`src/rtl/riscv_pkg.sv`:
```
// Shared RISC-V core definitions: data width, decoder opcodes and the
// data-memory responder state encoding.
package riscv_pkg;

   localparam int unsigned XLEN  = 32;
   localparam int unsigned CNT_W = 3;

   localparam logic [6:0] OP_LW = 7'b0000011;
   localparam logic [6:0] OP_SW = 7'b0100011;

   typedef enum logic [1:0] {
      IDLE = 2'd0,
      WAIT = 2'd1,
      RESP = 2'd2
   } dmem_state_e;

endpackage

```
`src/rtl/dmem_array.sv`:
```
// Single-port word RAM with synchronous write and registered read; no reset.
module dmem_array
   import riscv_pkg::*;
#(
   parameter int unsigned DEPTH = 64
) (
   input  logic                     clk,
   input  logic                     we,
   input  logic [$clog2(DEPTH)-1:0] idx,
   input  logic [XLEN-1:0]          wdata,
   output logic [XLEN-1:0]          rdata
);

   logic [XLEN-1:0] mem [DEPTH];

   // Read returns the pre-write contents on a same-edge write.
   always_ff @(posedge clk) begin
      if (we) begin
         mem[idx] <= wdata;
      end
      rdata <= mem[idx];
   end

endmodule

```
`src/rtl/dmem_resp.sv`:
```
// Data-memory responder: one word load/store at a time over valid/ready,
// response after LATENCY wait cycles, held until the core accepts it.
module dmem_resp
   import riscv_pkg::*;
#(
   parameter int unsigned DEPTH   = 64,
   parameter int unsigned LATENCY = 2
) (
   input  logic            clk,
   input  logic            reset,
   input  logic            req_valid,
   output logic            req_ready,
   input  logic            req_we,
   input  logic [XLEN-1:0] req_addr,
   input  logic [XLEN-1:0] req_wdata,
   output logic            rsp_valid,
   input  logic            rsp_ready,
   output logic [XLEN-1:0] rsp_rdata,
   output logic            rsp_err
);

   localparam int unsigned IW = $clog2(DEPTH);

   dmem_state_e      state;
   logic [CNT_W-1:0] cnt;
   logic             lat_we;
   logic [XLEN-1:0]  lat_addr;
   logic [XLEN-1:0]  lat_wdata;
   logic             rd_ok;

   logic             accept_c;
   logic             access_c;
   logic             acc_we_c;
   logic [XLEN-1:0]  acc_addr_c;
   logic [XLEN-1:0]  acc_wdata_c;
   logic             err_c;
   logic             mem_we_c;
   logic [IW-1:0]    idx_c;
   logic [XLEN-1:0]  arr_rdata;

   // With zero latency the access happens on the accept edge, so the raw
   // request is used; otherwise the latched copy is.
   always_comb begin
      accept_c    = (state == IDLE) && req_valid;
      acc_we_c    = (state == IDLE) ? req_we    : lat_we;
      acc_addr_c  = (state == IDLE) ? req_addr  : lat_addr;
      acc_wdata_c = (state == IDLE) ? req_wdata : lat_wdata;
      access_c    = (LATENCY == 0) ? accept_c : ((state == WAIT) && (cnt == '0));
      err_c       = (acc_addr_c[1:0] != 2'b00) ||
                    (XLEN'(acc_addr_c[XLEN-1:2]) >= XLEN'(DEPTH));
      mem_we_c    = access_c && acc_we_c && !err_c && !reset;
      idx_c       = acc_addr_c[IW+1:2];
   end

   dmem_array #(
      .DEPTH (DEPTH)
   ) u_array (
      .clk   (clk),
      .we    (mem_we_c),
      .idx   (idx_c),
      .wdata (acc_wdata_c),
      .rdata (arr_rdata)
   );

   // Array output is held stable during RESP because idx comes from lat_addr.
   assign rsp_rdata = arr_rdata & {XLEN{rd_ok}};

   always_ff @(posedge clk or posedge reset) begin
      if (reset) begin
         state     <= IDLE;
         cnt       <= '0;
         lat_we    <= 1'b0;
         lat_addr  <= '0;
         lat_wdata <= '0;
         req_ready <= 1'b1;
         rsp_valid <= 1'b0;
         rsp_err   <= 1'b0;
         rd_ok     <= 1'b0;
      end else begin
         case (state)
            IDLE: begin
               if (req_valid) begin
                  lat_we    <= req_we;
                  lat_addr  <= req_addr;
                  lat_wdata <= req_wdata;
                  req_ready <= 1'b0;
                  if (LATENCY == 0) begin
                     state <= RESP;
                  end else begin
                     cnt   <= CNT_W'(LATENCY - 1);
                     state <= WAIT;
                  end
               end
            end
            WAIT: begin
               if (cnt == '0) begin
                  state <= RESP;
               end else begin
                  cnt <= cnt - CNT_W'(1);
               end
            end
            RESP: begin
               if (rsp_ready) begin
                  state     <= IDLE;
                  rsp_valid <= 1'b0;
                  rsp_err   <= 1'b0;
                  rd_ok     <= 1'b0;
                  req_ready <= 1'b1;
               end
            end
            default: state <= IDLE;
         endcase

         // Response capture on the access edge
         if (access_c) begin
            rsp_valid <= 1'b1;
            rsp_err   <= err_c;
            rd_ok     <= !acc_we_c && !err_c;
         end
      end
   end

endmodule

```
`config.mk`:
```
export PLATFORM = asap7
export DESIGN_NAME = dmem_resp
export DESIGN_NICKNAME = d
export VERILOG_FILES = /design/src/rtl/riscv_pkg.sv /design/src/rtl/dmem_array.sv /design/src/rtl/dmem_resp.sv
export SDC_FILE = /design/constraint.sdc
export NUM_CORES = 2
export LEC_CHECK = 0
export BUFFER_PORTS_ARGS = -buffer_cell BUFx3_ASAP7_75t_R
export CAP_MARGIN = 20
export CORE_ASPECT_RATIO = 1.75
export CORE_MARGIN = 1.2
export CORE_UTILIZATION = 58
export CORNER = WC
export CTS_CLUSTER_DIAMETER = 25
export DETAILED_ROUTE_END_ITERATION = 10
export GPL_TIMING_DRIVEN = 0
export PLACE_DENSITY_LB_ADDON = 0.15
export SLEW_MARGIN = 20
export SYNTH_ARGS = -nofsm -noshare
export SYNTH_HDL_FRONTEND = slang
export SYNTH_SLANG_ARGS = --single-unit
```
`constraint.sdc`:
```
# times in ps, capacitances in fF
create_clock -name clk -period 1100 [get_ports clk]
set_clock_uncertainty 10 [all_clocks]
set_input_delay 220 -clock clk [delete_from_list [all_inputs] [get_ports clk]]
set_output_delay 220 -clock clk [all_outputs]
set_load 5 [all_outputs]
```
==> flow_summary_export.csv <==
group,metric,value,unit
routing,vias_per_cell,9.51,
sta,setup_total_negative_slack,0,ps
setup_path,cp_num_buf_inv,5,
cells_and_area,area_growth_syn_to_layout,6.43,%
placement,port_buffers,100,
clocking,cts.reportedPaths.clkPinSlew,24,ps
routing,starting_drc_count_in_detailed_routing,2707,
grt,first_global_vias,91317,
sta,fmaxAchievable,1.10,GHz
synth,syn_inst,10222,
synth,synth_ff_type,"DFFHQNx1_ASAP7_75t_R",
clocking,insertion_delay,159,ps
setup_path,crit_path_max_fanout,10,
setup_path,critPathLaunchType,"register",
clocking,post_cts_hold_buffer_count,0,
pwr,power.combinational.fraction,45.8,%
cells_and_area,final_net_count,10572,
worst_hold_path,hp-class,"in -> async",
grt,grt_usage,22.0,%
sta,slew_headroom,31.6,%
synth,synthDistinctLibCells,30,
floorplan,die_area,0.00267,sq mm
synth,yosys-top-cells-area,"DFFHQNx1_ASAP7_75t_R 43%, OA21x2_ASAP7_75t_R 17%, NAND2x1_ASAP7_75t_R 13%",
clocking,post_cts.resized_instances,0,
cells_and_area,total_inserted_antenna_cells,0,
clocking,ctsHtreeMaxLevel,3,
routing,routed.top_layer,"M7",
clocking,tritoncts,"built",
pwr,power_frac_clock,24.1,%
clocking,post-cts-setup-buffers,0,
synth,synth_async_reset_ratio,3.44,%
synth,synth.yosys.seq_area_share,45.2,%
sta,report.final.hold_viol_count,0,
cells_and_area,sequential_cell_area,635,sq um
placement,place_area,0.00143,sq mm
cells_and_area,final.fill_count,12307,
pwr,powerDensity,4380,mW/mm^2
cells_and_area,multi_input_area,672,sq um
pwr,post-layout-total-power,6.54,mW
placement,dpl.hpwl,39000,um
floorplan,chipHeight,67.5,um
setup_path,crit_path_end_kind,"register",
setup_path,worst_path_max_delay_cell,"BUFx2_ASAP7_75t_R",
cells_and_area,share_of_final_layout_standard_cells_stronger_than_drive_strength_1,39.2,%
routing,number_of_nets_with_antenna_violations_after_detailed_routing,0,
routing,wl_m3,24600,um
sta,grt_setup_unrepaired,"no",
cells_and_area,post-route-cell-area,0.00149,sq mm
outcome,outcome,"finished, final reports clean",
synth,synth.avg_cell_area,0.137,sq um
floorplan,die_w,39.6,um
pwr,switching_power,2.50,mW
sta,minimum_clock_period_after_layout,912,ps
sta,finalSetupViolCount,0,
clocking,numClockSinks,2154,
setup_path,timing_worst_setup_path_type,"reg -> reg",
synth,number_of_flip_flops_and_latches_in_the_synthesized_netlist,2154,
setup_path,critPathArrivalTime,1033,ps
routing,vias,106315,
job,max_cap_violations,0,
synth,synth_top_area_cell,"DFFHQNx1_ASAP7_75t_R",
routing,wirelength_m2,13400,um
synth,mappedNetlistArea,0.00140,sq mm
routing,post_drt_wl_per_cell,4.59,um
floorplan,fp-row-count,240,
setup_path,critPathRequiredTime,1221,ps
cells_and_area,fin_cells,11185,
placement,place_congestion,0.736,
clocking,cell_at_the_root_of_the_clock_tree,"BUFx16f_ASAP7_75t_R",
pwr,power.static_leakage,22000,nW
routing,route.m4.wl,6720,um
grt,grt_remaining_overflow,0,
routing,drt_drc_violations_left,0,
setup_path,crit_top_cell,"BUFx2_ASAP7_75t_R",
grt,first_pass_grt_wire_length,67400,um
clocking,tritoncts.num_buffers,104,
sta,maxSlewViolCount,0,
clocking,cts-root-to-sink-buffers,3,
synth,synthDominantCellAreaShare,43.2,%
sta,layout_worst_path_cycle_share,82.9,%
routing,routed_wirelength,51300,um
floorplan,num_io_pins,104,
floorplan,initial_core_util,58.4,%
sta,worst_pin_slew,219,ps
grt,grt_max_degree,33,
floorplan,coreArea,0.00240,sq mm
synth,synth_warnings,1,
pwr,seq_power_share,30.1,%
routing,drt_pre_antenna_iters,6,
setup_path,crit_chain,"BUFx3 -> INVx1 -> OR3x1 -> BUFx2 -> BUFx2 -> BUFx2 -> AO21x1 -> AND4x1 -> AND3x1 -> OAI22x1 -> OR4x1",
pwr,switching_share,38.2,%
setup_path,critical-path-top-delay-family,"buffers and inverters",
pwr,max-vdd-ir-drop,0.00262,V
setup_path,cp_slowest_stage_delay,126,ps
placement,numPlacedInstances,10998,
pwr,p_int,4.02,mW
## layout make-up
class | count | share of cell area (%)
clock inverters | 31 | 0.231
tie cells | 74 | 0.217
flip-flops and latches | 2154 | 42.5
repair buffers | 102 | 0.628
plain buffers | 1106 | 6.46
clock buffers | 156 | 3.79
well taps | 601 | 1.17
inverters | 13 | 0.0420
multi-input cells | 6948 | 45.0
## Yosys cell counts (4+ instances only)
cell	count
AND2x2_ASAP7_75t_R	11
AND3x1_ASAP7_75t_R	258
AND4x1_ASAP7_75t_R	260
AO21x1_ASAP7_75t_R	1216
BUFx2_ASAP7_75t_R	713
BUFx3_ASAP7_75t_R	216
BUFx4f_ASAP7_75t_R	7
BUFx6f_ASAP7_75t_R	170
DFFASRHQNx1_ASAP7_75t_R	74
DFFHQNx1_ASAP7_75t_R	2080
INVx1_ASAP7_75t_R	12
NAND2x1_ASAP7_75t_R	2154
NOR2x1_ASAP7_75t_R	36
OA211x2_ASAP7_75t_R	6
OA21x2_ASAP7_75t_R	2401
OA22x2_ASAP7_75t_R	288
OAI21x1_ASAP7_75t_R	4
OAI22x1_ASAP7_75t_R	129
OR2x2_ASAP7_75t_R	44
OR3x1_ASAP7_75t_R	85
OR4x1_ASAP7_75t_R	43
OR5x1_ASAP7_75t_R	4
## cells in the final DEF (no fill, tap or decap), types with 3 or more instances in the layout
cell type / netlist / routed
AND4x1_ASAP7_75t_R: 260 / 260
NAND2x1_ASAP7_75t_R: 2154 / 2154
INVx4_ASAP7_75t_R: 0 / 3
OR4x1_ASAP7_75t_R: 43 / 43
INVx5_ASAP7_75t_R: 0 / 6
BUFx2_ASAP7_75t_R: 713 / 725
INVx1_ASAP7_75t_R: 12 / 11
OAI21x1_ASAP7_75t_R: 4 / 4
AND2x2_ASAP7_75t_R: 11 / 11
AND3x1_ASAP7_75t_R: 258 / 258
TIEHIx1_ASAP7_75t_R: 1 / 74
BUFx3_ASAP7_75t_R: 216 / 316
BUFx6f_ASAP7_75t_R: 170 / 170
OR5x1_ASAP7_75t_R: 4 / 4
OR3x1_ASAP7_75t_R: 85 / 85
OA211x2_ASAP7_75t_R: 6 / 6
AO21x1_ASAP7_75t_R: 1216 / 1216
OA21x2_ASAP7_75t_R: 2401 / 2401
BUFx10_ASAP7_75t_R: 0 / 18
OR2x2_ASAP7_75t_R: 44 / 44
BUFx24_ASAP7_75t_R: 0 / 116
INVx3_ASAP7_75t_R: 0 / 17
OA22x2_ASAP7_75t_R: 288 / 288
DFFASRHQNx1_ASAP7_75t_R: 74 / 74
NOR2x1_ASAP7_75t_R: 36 / 36
DFFHQNx1_ASAP7_75t_R: 2080 / 2080
BUFx4f_ASAP7_75t_R: 7 / 16
BUFx16f_ASAP7_75t_R: 0 / 3
OAI22x1_ASAP7_75t_R: 129 / 129
## per-layer routing
metal	up-vias	track usage [%]
M6	49	0.699
M3	9430	45.1
M5	139	15.7
M7	-	1.31
M2	59223	38.1
M1	35558	-
M4	1916	7.93
## power groups by stage
stage	Combinational (mW)	Clock, mW	Sequential, mW
after floorplan	2.01	0	2.02
after global placement	2.88	0	2.03
after detailed placement	2.89	0	2.03
after CTS	2.90	1.55	1.97
after global routing	3.00	1.60	1.97
final	3.00	1.57	1.97
## logic make-up after synthesis
logic type             count (synthesis)  synth area share, %
buffers and inverters               1119                 6.91
AO/OA/AOI/OAI                       4047                 29.5
flip-flops                          2154                 45.2
other                                  1              0.00312
AND/OR/NAND/NOR                     2901                 18.4
## stage by stage
| step | setup slack [ps] | hold WS (ps) | util (%) |
|---|---|---|---|
| 2_1_floorplan | 379 | 70.0 | - |
| 3_3_place_gp | 121 | 73.5 | 59.6 |
| 3_5_place_dp | 124 | 74.7 | 59.7 |
| 5_1_grt | 212 | 59.4 | 62.2 |
| 4_1_cts | 212 | 31.3 | 62.2 |
| 6_report | 188 | 64.6 | 62.2 |
## registers in the layout (all words and copies together), names as in the netlist
name           cells
u_array.mem     2048
lat_addr          32
lat_wdata         32
u_array.rdata     32
cnt                3
state              2
lat_we             1
rd_ok              1
req_ready          1
rsp_err            1
rsp_valid          1
## path summary, 6_finish.rpt
kind	startpoint	to	slack [ps]	depth (start not counted)
max in group asynchronous	reset	lat_wdata[20]	858	4
worst max-delay path	state[1]	u_array.rdata[18]	188	11
worst min register to register	rsp_valid	rsp_valid	75	1
min in group clk	rsp_valid	rsp_valid	75	1
worst min-delay path	reset	rsp_err	65	2
worst max register to register	state[1]	u_array.rdata[18]	188	11
(Power assumes the default switching activity.)
